--- src/rtl/mem_access_unit_if.sv ---
// mem_access_unit_if: request/response handshake plus the RAM port of the
// MEM-stage load/store front end. The slave modport is the unit itself; the
// master modport is the requester side that also owns the RAM.
interface mem_access_unit_if #(
  parameter int ADDR_W = 9
);
  // Request channel
  logic              req_valid;
  logic              req_ready;
  logic              req_rw;
  logic [31:0]       req_addr;
  logic [1:0]        req_size;
  logic              req_se;
  logic [31:0]       req_wdata;
  // Response channel
  logic              resp_valid;
  logic              resp_ready;
  logic [31:0]       resp_rdata;
  logic              resp_fault;
  // RAM port (level-sensitive)
  logic [ADDR_W-1:0] ram_a;
  logic [31:0]       ram_di;
  logic [1:0]        ram_size;
  logic              ram_rw;
  logic              ram_e;
  logic              ram_se;
  logic [31:0]       ram_do;

  modport slave (
    input  req_valid, req_rw, req_addr, req_size, req_se, req_wdata,
    input  resp_ready, ram_do,
    output req_ready, resp_valid, resp_rdata, resp_fault,
    output ram_a, ram_di, ram_size, ram_rw, ram_e, ram_se
  );

  modport master (
    output req_valid, req_rw, req_addr, req_size, req_se, req_wdata,
    output resp_ready, ram_do,
    input  req_ready, resp_valid, resp_rdata, resp_fault,
    input  ram_a, ram_di, ram_size, ram_rw, ram_e, ram_se
  );
endinterface

--- src/rtl/mem_access_unit.sv ---
// mem_access_unit: one-at-a-time load/store front end for the byte-addressed
// data RAM. Each accepted request is range/size checked, then presented to the
// RAM from registers for exactly one cycle (ACCESS); the load data is captured
// and returned as a registered response with a fault flag.
// Optional build macro: MEM_ACCESS_ALIGN_CHECK_EN (adds halfword/word
// alignment faults; without it misaligned accesses go to the RAM as-is).
module mem_access_unit #(
  parameter int ADDR_W    = 9,
  parameter int MEM_BYTES = 512
) (
  input  logic               clk,
  input  logic               rst_n,
  mem_access_unit_if.slave   bus
);

  // End-address arithmetic is two bits wider than the RAM address so that
  // addr + nbytes - 1 cannot wrap back into range.
  localparam int EXT_W = ADDR_W + 2;
  localparam logic [EXT_W-1:0] LAST_BYTE = EXT_W'(MEM_BYTES - 1);

  typedef enum logic [1:0] {
    IDLE   = 2'd0,
    ACCESS = 2'd1,
    RESP   = 2'd2
  } state_t;

  state_t            state_q, state_d;
  logic              accept;
  logic              fault_d;
  logic [EXT_W-1:0]  nbytes_m1;
  logic [EXT_W-1:0]  end_addr;

  logic              rw_q;
  logic [ADDR_W-1:0] addr_q;
  logic [1:0]        size_q;
  logic              se_q;
  logic [31:0]       wdata_q;
  logic              fault_q;
  logic [31:0]       rdata_q;
  logic              access;

  // Request fault decode: illegal size, out-of-range address, optional misalignment
  always_comb begin
    nbytes_m1 = '0;
    case (bus.req_size)
      2'b01:   nbytes_m1 = EXT_W'(1);
      2'b10:   nbytes_m1 = EXT_W'(3);
      default: nbytes_m1 = '0;
    endcase
    end_addr = {2'b00, bus.req_addr[ADDR_W-1:0]} + nbytes_m1;
    fault_d  = (bus.req_size == 2'b11) || (|bus.req_addr[31:ADDR_W]) ||
               (end_addr > LAST_BYTE);
`ifdef MEM_ACCESS_ALIGN_CHECK_EN
    if ((bus.req_size == 2'b01) && bus.req_addr[0])
      fault_d = 1'b1;
    if ((bus.req_size == 2'b10) && (bus.req_addr[1:0] != 2'b00))
      fault_d = 1'b1;
`endif
  end

  // State register; reset drops the FSM (and therefore ram_e) to IDLE immediately
  always_ff @(posedge clk or negedge rst_n) begin
    if (!rst_n) state_q <= IDLE;
    else        state_q <= state_d;
  end

  // Next-state logic; faulting requests skip ACCESS and go straight to RESP
  always_comb begin
    state_d = state_q;
    accept  = 1'b0;
    case (state_q)
      IDLE: begin
        if (bus.req_valid) begin
          accept  = 1'b1;
          state_d = fault_d ? RESP : ACCESS;
        end
      end
      ACCESS:  state_d = RESP;
      RESP:    if (bus.resp_ready) state_d = IDLE;
      default: state_d = IDLE;
    endcase
  end

  // Latch the request on accept, capture load data at the end of ACCESS
  always_ff @(posedge clk or negedge rst_n) begin
    if (!rst_n) begin
      rw_q    <= 1'b0;
      addr_q  <= '0;
      size_q  <= 2'b00;
      se_q    <= 1'b0;
      wdata_q <= '0;
      fault_q <= 1'b0;
      rdata_q <= '0;
    end else if (accept) begin
      rw_q    <= bus.req_rw;
      addr_q  <= bus.req_addr[ADDR_W-1:0];
      size_q  <= bus.req_size;
      se_q    <= bus.req_se;
      wdata_q <= bus.req_wdata;
      fault_q <= fault_d;
      rdata_q <= '0;
    end else if (state_q == ACCESS) begin
      rdata_q <= rw_q ? 32'h0 : bus.ram_do;
    end
  end

  // RAM port is a decode of the state register and latched fields only, so
  // nothing on req_* can ever reach the RAM combinationally.
  assign access       = (state_q == ACCESS);
  assign bus.ram_e    = access;
  assign bus.ram_a    = access ? addr_q  : '0;
  assign bus.ram_di   = access ? wdata_q : '0;
  assign bus.ram_size = access ? size_q  : 2'b00;
  assign bus.ram_rw   = access & rw_q;
  assign bus.ram_se   = access & se_q;

  assign bus.req_ready  = (state_q == IDLE);
  assign bus.resp_valid = (state_q == RESP);
  assign bus.resp_rdata = rdata_q;
  assign bus.resp_fault = fault_q;

endmodule

--- src/flat_wrapper.sv ---
// flat-port wrapper written by rule: the top's interface ports become plain ports
module mem_access_unit_flat 
#(
  parameter int ADDR_W    = 9,
  parameter int MEM_BYTES = 512
)
  (clk, rst_n, bus_req_valid, bus_req_rw, bus_req_addr, bus_req_size, bus_req_se, bus_req_wdata, bus_resp_ready, bus_ram_do, bus_req_ready, bus_resp_valid, bus_resp_rdata, bus_resp_fault, bus_ram_a, bus_ram_di, bus_ram_size, bus_ram_rw, bus_ram_e, bus_ram_se);
  mem_access_unit_if #(.ADDR_W(ADDR_W)) bus_i ();
  input  logic clk;
  input  logic rst_n;
  input wire logic [$bits(bus_i.req_valid)-1:0] bus_req_valid;
  input wire logic [$bits(bus_i.req_rw)-1:0] bus_req_rw;
  input wire logic [$bits(bus_i.req_addr)-1:0] bus_req_addr;
  input wire logic [$bits(bus_i.req_size)-1:0] bus_req_size;
  input wire logic [$bits(bus_i.req_se)-1:0] bus_req_se;
  input wire logic [$bits(bus_i.req_wdata)-1:0] bus_req_wdata;
  input wire logic [$bits(bus_i.resp_ready)-1:0] bus_resp_ready;
  input wire logic [$bits(bus_i.ram_do)-1:0] bus_ram_do;
  output wire logic [$bits(bus_i.req_ready)-1:0] bus_req_ready;
  output wire logic [$bits(bus_i.resp_valid)-1:0] bus_resp_valid;
  output wire logic [$bits(bus_i.resp_rdata)-1:0] bus_resp_rdata;
  output wire logic [$bits(bus_i.resp_fault)-1:0] bus_resp_fault;
  output wire logic [$bits(bus_i.ram_a)-1:0] bus_ram_a;
  output wire logic [$bits(bus_i.ram_di)-1:0] bus_ram_di;
  output wire logic [$bits(bus_i.ram_size)-1:0] bus_ram_size;
  output wire logic [$bits(bus_i.ram_rw)-1:0] bus_ram_rw;
  output wire logic [$bits(bus_i.ram_e)-1:0] bus_ram_e;
  output wire logic [$bits(bus_i.ram_se)-1:0] bus_ram_se;
  assign bus_i.req_valid = bus_req_valid;
  assign bus_i.req_rw = bus_req_rw;
  assign bus_i.req_addr = bus_req_addr;
  assign bus_i.req_size = bus_req_size;
  assign bus_i.req_se = bus_req_se;
  assign bus_i.req_wdata = bus_req_wdata;
  assign bus_i.resp_ready = bus_resp_ready;
  assign bus_i.ram_do = bus_ram_do;
  assign bus_req_ready = bus_i.req_ready;
  assign bus_resp_valid = bus_i.resp_valid;
  assign bus_resp_rdata = bus_i.resp_rdata;
  assign bus_resp_fault = bus_i.resp_fault;
  assign bus_ram_a = bus_i.ram_a;
  assign bus_ram_di = bus_i.ram_di;
  assign bus_ram_size = bus_i.ram_size;
  assign bus_ram_rw = bus_i.ram_rw;
  assign bus_ram_e = bus_i.ram_e;
  assign bus_ram_se = bus_i.ram_se;
  mem_access_unit #(.ADDR_W(ADDR_W), .MEM_BYTES(MEM_BYTES)) u_core (.clk(clk), .rst_n(rst_n), .bus(bus_i));
endmodule
--- config.mk ---
export PLATFORM = ihp-sg13g2
export DESIGN_NAME = mem_access_unit_flat
export DESIGN_NICKNAME = d
export VERILOG_FILES = /design/src/rtl/mem_access_unit_if.sv /design/src/rtl/mem_access_unit.sv /design/src/flat_wrapper.sv
export SDC_FILE = /design/constraint.sdc
export NUM_CORES = 1
export LEC_CHECK = 0
export ABC_AREA = 1
export BUFFER_PORTS_ARGS = -buffer_cell sg13g2_buf_2
export CAP_MARGIN = 5
export CORE_MARGIN = 20
export CORE_UTILIZATION = 48
export CTS_CLUSTER_SIZE = 5
export DETAILED_ROUTE_END_ITERATION = 7
export PLACE_DENSITY_LB_ADDON = 0.15
export SLEW_MARGIN = 20
export SYNTH_ARGS = -nofsm -noshare
export SYNTH_HDL_FRONTEND = slang
export SYNTH_SLANG_ARGS = --single-unit
--- constraint.sdc ---
create_clock -name clk -period 1.1 [get_ports clk]
set_input_delay 0.11 -clock clk [delete_from_list [all_inputs] [get_ports clk]]
set_output_delay 0.11 -clock clk [all_outputs]
set_load 0.01 [all_outputs]
==> results.sh, run 1 <==
export IMPL_yosysWarnings=1
export IMPL_grt_max_degree=17
export IMPL_antenna_cells=0
export IMPL_wl_metal2_mm=9.81
export IMPL_yosysSeqAreaShare=0.613
export IMPL_fin_nets=751
export IMPL_netlist_area_leader_share=0.613
export IMPL_crit_type="reg -> out"
export IMPL_dpl_hpwl_mm=12.3
export IMPL_setup_viol=3
export IMPL_clock_fmax_mhz=901
export IMPL_ir_drop_mv=9.34
export IMPL_worst_r2r_cell_count=6
export IMPL_root_buffer="buf_4"
export IMPL_synth_comb_area_leader="simple AND/OR/NAND/NOR gates"
export IMPL_clockBufferDepth=2
export IMPL_drtPass1Iterations=6
export IMPL_crit_required_ns=0.99
export IMPL_synth_nets=441
export IMPL_dr_wl_metal4_um=332
export IMPL_grt_pass1_vias=3509
export IMPL_ys_types=17
export IMPL_status="finished with violations"
export IMPL_power_density_mw_per_mm2=706
export IMPL_hold_class="in -> reg"
export IMPL_via_count=3338
export IMPL_total_power_uw=7270
export IMPL_metal2_usage=0.261
export IMPL_hold_violations=0
export IMPL_postSynthCellCount=337
export IMPL_grt_use_metal4=0
export IMPL_post_place_ws_ns=0.130
export IMPL_n_fill_cell=472
export IMPL_fin_skew_ns=0.00243
export IMPL_dieHeight_um=155
export IMPL_antenna_left=0
export IMPL_grtUsageTotal=0.0966
export IMPL_grtUsagemetal3=0.140
export IMPL_fin_crit_ns=1.11
export IMPL_wl_metal3_mm=7.29
export IMPL_syn_area_mm2=0.00640
export IMPL_wl_mm=17.5
export IMPL_syn2layout_area_growth_pct=61.1
export IMPL_min_path_cells=4
export IMPL_drtIter0Drc=170
export IMPL_die_x_um=155
export IMPL_fp_coreArea_mm2=0.0126
export IMPL_hold_ws_ns=0.0311
export IMPL_synth_xor_area_frac=0
export IMPL_drc=0
export IMPL_clk_pin_slew_worst_paths_ns=0.03
export IMPL_period_share=1.01
export IMPL_antenna_found_initial=0
export IMPL_finalNonFillerCells=645
export IMPL_initial_core_util=0.507
export IMPL_fanout_violations=1
export IMPL_cts_sinks=80
export IMPL_violations="max-fanout violations, negative setup slack"
export IMPL_muxShareOfSynthArea=0.125
export IMPL_maxSlewHeadroom=0.905
export IMPL_drive_gt1_frac=0.402
export IMPL_syn_avg_cell_area_um2=19.0
export IMPL_grt_pass1_wl_mm=25.3
export IMPL_maxCapViolations=0
export IMPL_arrival_ns=1.00
export IMPL_dieArea_mm2=0.0242
export IMPL_grt_overflow_total=0
export IMPL_worst_slack_ns=-0.0101
export IMPL_slew_viol_final=0
export IMPL_worst_setup_path_start_kind="register"
export IMPL_synth_compound_area_frac=0.0516
export IMPL_placedCellCount=542
export IMPL_worst_setup_path_end_kind="output pin"
export IMPL_tightest_slew_ns=0.238
export IMPL_synthTopCellsByArea="dfrbpq_1, mux2_1, nor2b_1"
export IMPL_synth_simple_area_share=0.155
export IMPL_io_pin_count=185
export IMPL_htreeDepth=4
export IMPL_cts_tree="done"
export IMPL_tns_ns=-0.0220
export IMPL_routedWlPerCell_um=27.1
export IMPL_cts_buffers=17
export IMPL_rows=29
export IMPL_critPathMaxFanout=7
export IMPL_io_buffers=184
export IMPL_clk_latency_ns=0.33
export IMPL_rsz0062_at_grt="true"
export IMPL_synth_largest_area_cell="dfrbpq_1"
export IMPL_num_tap_cells=0
export IMPL_grt_busiest_layer="Metal2"
export IMPL_synth_ff_latch_count=80
export IMPL_leakage_uw=0.251
export IMPL_place_gp_congestion=0.567
export IMPL_vias_per_cell=5.18
==> synthesized netlist by cell type, drive strengths merged <==
library cell  count
mux2             44
a21o              1
nand2            52
dfrbpq           80
and2              1
a21oi             2
buf              16
nor2             19
nor2b            47
nor3              1
inv              39
o21ai            33
nand3             2
==> placed cells by master (no fill, tap or decap), drive strengths merged, types with 19 or more instances in the layout <==
cell type    netlist  layout
nand2             52      52
inv               39      39
dfrbpq            80      80
nor2b             47      47
o21ai             33      33
dlygate4sd3        0      78
mux2              44      44
buf               16     246
nor2              19      19
==> metal layers <==
layer   up-vias  share of wire
Metal1     1745              -
Metal2     1524           0.56
Metal3       65           0.42
Metal4        4          0.019
Metal5        -         0.0011
==> cell type report <==
| type | count | area, um2 | area share |
|---|---|---|---|
| clock buffer | 17 | 392 | 0.0380 |
| inverter | 39 | 214 | 0.0208 |
| multi-input combinational | 202 | 2240 | 0.217 |
| sequential | 80 | 3920 | 0.381 |
| timing repair buffer | 307 | 3540 | 0.344 |
==> critical path: stages, from the launching register on <==
cell and delay (ns):
dfrbpq_2 0.19, inv_2 0.03, nand2_2 0.09, buf_8 0.12, buf_16 0.08, nor2b_2 0.06, buf_2 0.10
==> sequential cells by signal, summed over array words and instances (netlist names) <==
name / cells
u_core.bus.resp_rdata: 32
u_core.wdata_q: 32
u_core.addr_q: 9
u_core.size_q: 2
u_core.state_q: 2
u_core.bus.resp_fault: 1
u_core.rw_q: 1
u_core.se_q: 1
==> path summary, 6_finish.rpt <==
path / start / endpoint / slack, ns
max: u_core.state_q[1] / bus_ram_a[8] / -0.01
min: bus_req_valid / u_core.state_q[1] / 0.03
max reg2reg: u_core.state_q[1] / u_core.addr_q[6] / 0.10
min reg2reg: u_core.bus.resp_rdata[24] / u_core.bus.resp_rdata[24] / 0.30
max in group asynchronous: rst_n / u_core.bus.resp_rdata[2] / 0.29
min in group asynchronous: rst_n / u_core.wdata_q[6] / 0.38
==> cell families after synthesis <==
logic type / count (synthesis)
AOI/OAI and AO/OA: 36
buffers and inverters: 55
DFF: 80
and+or+nand+nor: 122
muxes: 44
==> repair_timing <==
item	CTS	global route
hold buffers	77	1
endpoints found under the hold margin	77	2
setup buffers	5	3
endpoints found under the setup margin	46	68
pin swaps	1	0
gates resized for setup	33	31
==> through the flow <==
step / util / area (um2)
2_1_floorplan: - / 6400
3_3_place_gp: 0.651 / 8220
3_5_place_dp: 0.651 / 8220
4_1_cts: 0.800 / 10100
5_1_grt: 0.816 / 10300
6_report: 0.816 / 10300
==> report_power, final <==
part | switching [uW] | internal [uW] | total [uW]
Combinational | 249 | 716 | 964
Sequential | 132 | 4380 | 4520
Clock | 699 | 1090 | 1790
Note: power is estimated with default switching activity, not from simulation.
==> run 2, diff against run 1 <==
- CORE_UTILIZATION: 48 -> 51
- clock period: 1.1 -> 1.4 ns (I/O delays scaled with it)
==> run 2 against run 1 <==
  * The run ends with max-fanout violations unresolved
  * Utilization barely moved
  * Clock-buffer cell count did not move
  * Flip-flop and latch count stayed put
  * Clock skew is 0.0011 ns higher
  * Die area down 4.4%
  * Total power shrank 23%
  * Cell area shrank 6.3%
  * Critical path type unchanged
  * Critical endpoint is now bus_ram_di[11]
==> results.sh, run 2 (synthesized netlist as in run 1, its figures left out) <==
export IMPL_setup_viol=0
export IMPL_r2r_end="u_core.wdata_q[13]"
export IMPL_fin_nets=732
export IMPL_clock_fmax_mhz=781
export IMPL_cts_buffers=17
export IMPL_tns_ns=0
export IMPL_antenna_found_initial=0
export IMPL_drtIter0Drc=167
export IMPL_fin_crit_ns=1.28
export IMPL_drive_gt1_frac=0.342
export IMPL_grt_pass1_vias=3507
export IMPL_cts_setup_buffers=0
export IMPL_min_to="u_core.wdata_q[29]"
export IMPL_initial_core_util=0.540
export IMPL_final_cell_mix="buf_2, dfrbpq_1, dlygate4sd3_1, nand2_1, nor2b_1"
export IMPL_dieHeight_um=152
export IMPL_slew_viol_final=0
export IMPL_hold_start="bus_req_wdata[29]"
export IMPL_worst_r2r_cell_count=5
export IMPL_clk_latency_ns=0.33
export IMPL_io_pin_count=185
export IMPL_crit_top_cell="buf_2"
export IMPL_ir_drop_mv=7.36
export IMPL_r2r_start="u_core.state_q[0]"
export IMPL_cts_sinks=80
export IMPL_maxCapViolations=0
export IMPL_wl_metal3_mm=7.44
export IMPL_crit_family="buffers and inverters"
export IMPL_clk_pin_slew_worst_paths_ns=0.03
export IMPL_rows=28
export IMPL_worst_setup_path_end_kind="output pin"
export IMPL_io_buffers=184
export IMPL_fp_coreArea_mm2=0.0118
export IMPL_worst_setup_path_start_kind="register"
export IMPL_routedWlPerCell_um=28.4
export IMPL_cp_depth=6
export IMPL_min_path_cells=2
export IMPL_antenna_cells=0
export IMPL_htreeDepth=4
export IMPL_critPathMaxFanout=8
export IMPL_rsz0062_at_grt="false"
export IMPL_die_x_um=152
export IMPL_hold_violations=0
export IMPL_wl_metal2_mm=10.0
export IMPL_period_share=0.915
export IMPL_crit_type="reg -> out"
export IMPL_antenna_left=0
export IMPL_fin_skew_ns=0.00349
export IMPL_status="finished with violations"
export IMPL_power_density_mw_per_mm2=583
export IMPL_cpPeakStageDelay_ns=0.20
export IMPL_num_tap_cells=0
export IMPL_drtPass1Iterations=4
export IMPL_leakage_uw=0.237
export IMPL_crit_chain="inv_1, nand2_2, buf_4, buf_2, nor2b_1, buf_2"
export IMPL_violations="max-fanout violations"
export IMPL_maxSlewHeadroom=0.905
export IMPL_vias_per_cell=5.34
export IMPL_arrival_ns=1.14
export IMPL_clockBufferDepth=2
export IMPL_dpl_hpwl_mm=12.5
export IMPL_cts_tree="done"
export IMPL_via_count=3344
export IMPL_crit_required_ns=1.26
export IMPL_syn2layout_area_growth_pct=51.0
export IMPL_dr_wl_metal4_um=336
export IMPL_grt_overflow_total=0
export IMPL_worst_path_buf_inv=4
export IMPL_dieArea_mm2=0.0231
export IMPL_rrSetupSlack_ns=0.28
export IMPL_root_buffer="buf_4"
export IMPL_hold_class="in -> reg"
export IMPL_grt_max_degree=17
export IMPL_drc=0
export IMPL_cp_slowest_cell="dfrbpq_1"
export IMPL_wl_mm=17.8
export IMPL_tightest_slew_ns=0.239
export IMPL_finish_utilization=0.816
export IMPL_fanout_violations=1
export IMPL_grtUsageTotal=0.101
export IMPL_place_gp_congestion=0.593
export IMPL_final_common_cell="buf_2"
export IMPL_grt_pass1_wl_mm=25.8
run 2: how the worst max path moves through the flow:
stage	startpoint	slack, ns	endpoint
6_report	u_core.state_q[1]	0.12	bus_ram_di[11]
4_1_cts	u_core.state_q[1]	0.02	bus_ram_di[28]
2_1_floorplan	u_core.state_q[0]	0.58	u_core.wdata_q[10]
3_3_place_gp	u_core.state_q[1]	0.34	u_core.bus.resp_rdata[12]
3_5_place_dp	u_core.state_q[1]	0.25	u_core.bus.resp_rdata[12]
5_1_grt	u_core.state_q[1]	0.005	bus_ram_a[3]
run 2: layer usage:
metal	GRT usage	vias up	part of all wire
Metal1	-	1714	-
Metal2	0.265	1562	0.56
Metal3	0.153	68	0.42
Metal4	0	0	0.019
Metal5	0	-	0
run 2: report_power, final:
part	switching, uW	internal [uW]
combinational	196	474
sequential	102	3440
clock	555	859
run 2: what timing repair did:
action                     in CTS  in global routing
setup endpoints to repair      19                 21
hold buffers                   50                 12
resized for setup               2                  6
hold endpoints to repair       50                 12
run 2: metrics by stage:
| stage | total power (uW) | cell area, um2 | worst slack [ns] | hold WS (ns) | std cells |
|---|---|---|---|---|---|
| after global placement | 4110 | 8230 | 0.339 | 0.286 | 547 |
| after global routing | 5780 | 9660 | 0.00542 | 0.000162 | 626 |
| after floorplan | 3900 | 6400 | 0.582 | 0.237 | 337 |
| after detailed placement | 4120 | 8230 | 0.250 | 0.289 | 547 |
| after CTS | 5610 | 9440 | 0.0189 | 0.0000331 | 614 |
| final | 5630 | 9660 | 0.120 | 0.0121 | 626 |
run 2: layout make-up:
cell class	instances	area, um2
inverter	39	212
multi-input combinational	202	2120
timing repair buffer	288	3010
sequential	80	3920
fill	395	2180
clock buffer	17	392
==> run 3, diff against run 2 <==
--- a/constraint.sdc
+++ b/constraint.sdc
@@ -3,2 +3,2 @@
 set_output_delay 0.14 -clock clk [all_outputs]
-set_load 0.01 [all_outputs]
+set_load 0.02 [all_outputs]
==> run 3 against run 2 <==
  * The flow still finishes with violations (max-fanout violations)
  * Largest cell class unchanged
  * Combinational power rose by 3%
  * Via count down 0.27%
  * Clock power hardly changed
  * Flip-flop and latch count unchanged
  * Global-route usage down 0.25 points
  * Highest routed layer unchanged
  * First-iteration DRC count grew 16%
  * Die area stayed put
  * Worst hold slack better by 0.0067 ns
  * Critical path depth grew 1
  * Non-clock buffer count up 3
==> results.sh, run 3 (synthesized netlist as in run 1, its figures left out) <==
export IMPL_status="finished with violations"
export IMPL_violations="max-fanout violations"
export IMPL_routedWlPerCell_um=28.0
export IMPL_dieHeight_um=152
export IMPL_wl_metal2_mm=9.86
export IMPL_worstSetupEndpoint="bus_ram_di[22]"
export IMPL_placed_area_mm2=0.00823
export IMPL_grt_max_degree=17
export IMPL_ir_drop_mv=7.79
export IMPL_slew_viol_final=0
export IMPL_setup_viol=0
export IMPL_tightest_slew_ns=0.267
export IMPL_crit_type="reg -> out"
export IMPL_crit_chain="inv_1, nand2_2, buf_2, buf_2, buf_4, nor2b_1, buf_2"
export IMPL_leakage_uw=0.230
export IMPL_root_buffer="buf_4"
export IMPL_syn2layout_area_growth_pct=52.6
export IMPL_wl_metal3_mm=7.38
export IMPL_r2r_end="u_core.wdata_q[12]"
export IMPL_vias_per_cell=5.30
export IMPL_worst_setup_path_end_kind="output pin"
export IMPL_setup_worst_path_start="u_core.state_q[1]"
export IMPL_rrSetupSlack_ns=0.29
export IMPL_antenna_left=0
export IMPL_hold_violations=0
export IMPL_critPathMaxFanout=8
export IMPL_post_place_ws_ns=0.312
export IMPL_crit_top_cell="buf_2"
export IMPL_num_tap_cells=0
export IMPL_r2r_start="u_core.state_q[0]"
export IMPL_period_share=0.964
export IMPL_die_x_um=152
export IMPL_grtUsageTotal=0.0988
export IMPL_cts_sinks=80
export IMPL_initial_core_util=0.540
export IMPL_worst_path_buf_inv=5
export IMPL_io_buffers=184
export IMPL_grt_overflow_total=0
export IMPL_drc=0
export IMPL_hold_class="in -> reg"
export IMPL_worst_r2r_cell_count=6
export IMPL_drtIter0Drc=194
export IMPL_cts_setup_buffers=0
export IMPL_cp_slowest_cell="dfrbpq_1"
export IMPL_rows=28
export IMPL_drtPass1Iterations=4
export IMPL_fin_crit_ns=1.35
export IMPL_dieArea_mm2=0.0231
export IMPL_rsz0062_at_grt="true"
export IMPL_place_gp_congestion=0.593
export IMPL_io_pin_count=185
export IMPL_fin_nets=735
export IMPL_cpPeakStageDelay_ns=0.19
export IMPL_crit_required_ns=1.26
export IMPL_crit_family="buffers and inverters"
export IMPL_clock_fmax_mhz=741
export IMPL_clockBufferDepth=2
export IMPL_fanout_violations=1
export IMPL_wl_mm=17.6
export IMPL_cp_depth=7
export IMPL_final_common_cell="buf_2"
export IMPL_dpl_hpwl_mm=12.5
export IMPL_maxSlewHeadroom=0.894
export IMPL_clk_pin_slew_worst_paths_ns=0.03
export IMPL_cts_buffers=17
export IMPL_htreeDepth=4
export IMPL_arrival_ns=1.21
export IMPL_via_count=3335
export IMPL_final_cell_mix="buf_2, dfrbpq_1, dlygate4sd3_1, nand2_1, nor2b_1"
export IMPL_antenna_cells=0
export IMPL_dr_wl_metal4_um=370
export IMPL_grt_pass1_wl_mm=25.4
export IMPL_power_density_mw_per_mm2=579
export IMPL_drive_gt1_frac=0.342
export IMPL_design_area_mm2=0.00976
export IMPL_antenna_found_initial=0
export IMPL_maxCapViolations=0
export IMPL_clk_latency_ns=0.33
export IMPL_finish_utilization=0.824
export IMPL_cts_tree="done"
export IMPL_worst_slack_ns=0.0503
export IMPL_fin_skew_ns=0.00388
export IMPL_worst_setup_path_start_kind="register"
export IMPL_fp_coreArea_mm2=0.0118
export IMPL_grt_pass1_vias=3577
[run 3: cell count changes in the layout (fill, tap and decap cells not counted), sizes merged]
cell	delta
dlygate4sd3	+7
buf	-4
[run 3: power by group]
part           switching, uW  total, uW  internal (uW)
registers                100       3540           3440
logic                    200        689            490
clock network            559       1420            859
total                    859       5650           4790
[run 3: worst min path at each step]
stage / from / end / cells after the start
final: bus_req_addr[1] / u_core.addr_q[1] / 2
after global routing: bus_req_wdata[7] / u_core.wdata_q[7] / 2
after CTS: bus_req_wdata[1] / u_core.wdata_q[1] / 2
after detailed placement: u_core.bus.resp_rdata[17] / u_core.bus.resp_rdata[17] / 2
after global placement: u_core.bus.resp_rdata[11] / u_core.bus.resp_rdata[11] / 2
after floorplan: rst_n / u_core.addr_q[0] / 0
[run 3: layout make-up]
type | count | area [um2]
Multi-Input combinational cell | 202 | 2120
Fill cell | 413 | 2080
Timing Repair Buffer | 291 | 3120
Sequential cell | 80 | 3920
Clock buffer | 17 | 392
Inverter | 39 | 212
[run 3: timing repair]
action,in CTS,in global routing
endpoints found under the hold margin,54,15
hold buffers,54,15
gates resized for setup,2,2
pin swaps,0,0
setup endpoints to repair,7,22
[run 3: metrics by stage]
stage	setup TNS, ns	hold slack, ns	total power, uW	std cells
after floorplan	0	0.237	3900	337
after global placement	0	0.286	4120	543
final	0	0.0188	5650	629
after global routing	-0.370	0.00240	5820	629
after detailed placement	0	0.290	4130	543
after CTS	0	0.000297	5640	614
[run 3: routing by layer]
metal,up-vias,share of wire,GRT usage
Metal1,1717,-,-
Metal2,1540,0.56,0.250
Metal3,78,0.42,0.156
Metal4,0,0.021,0
Metal5,-,0,0
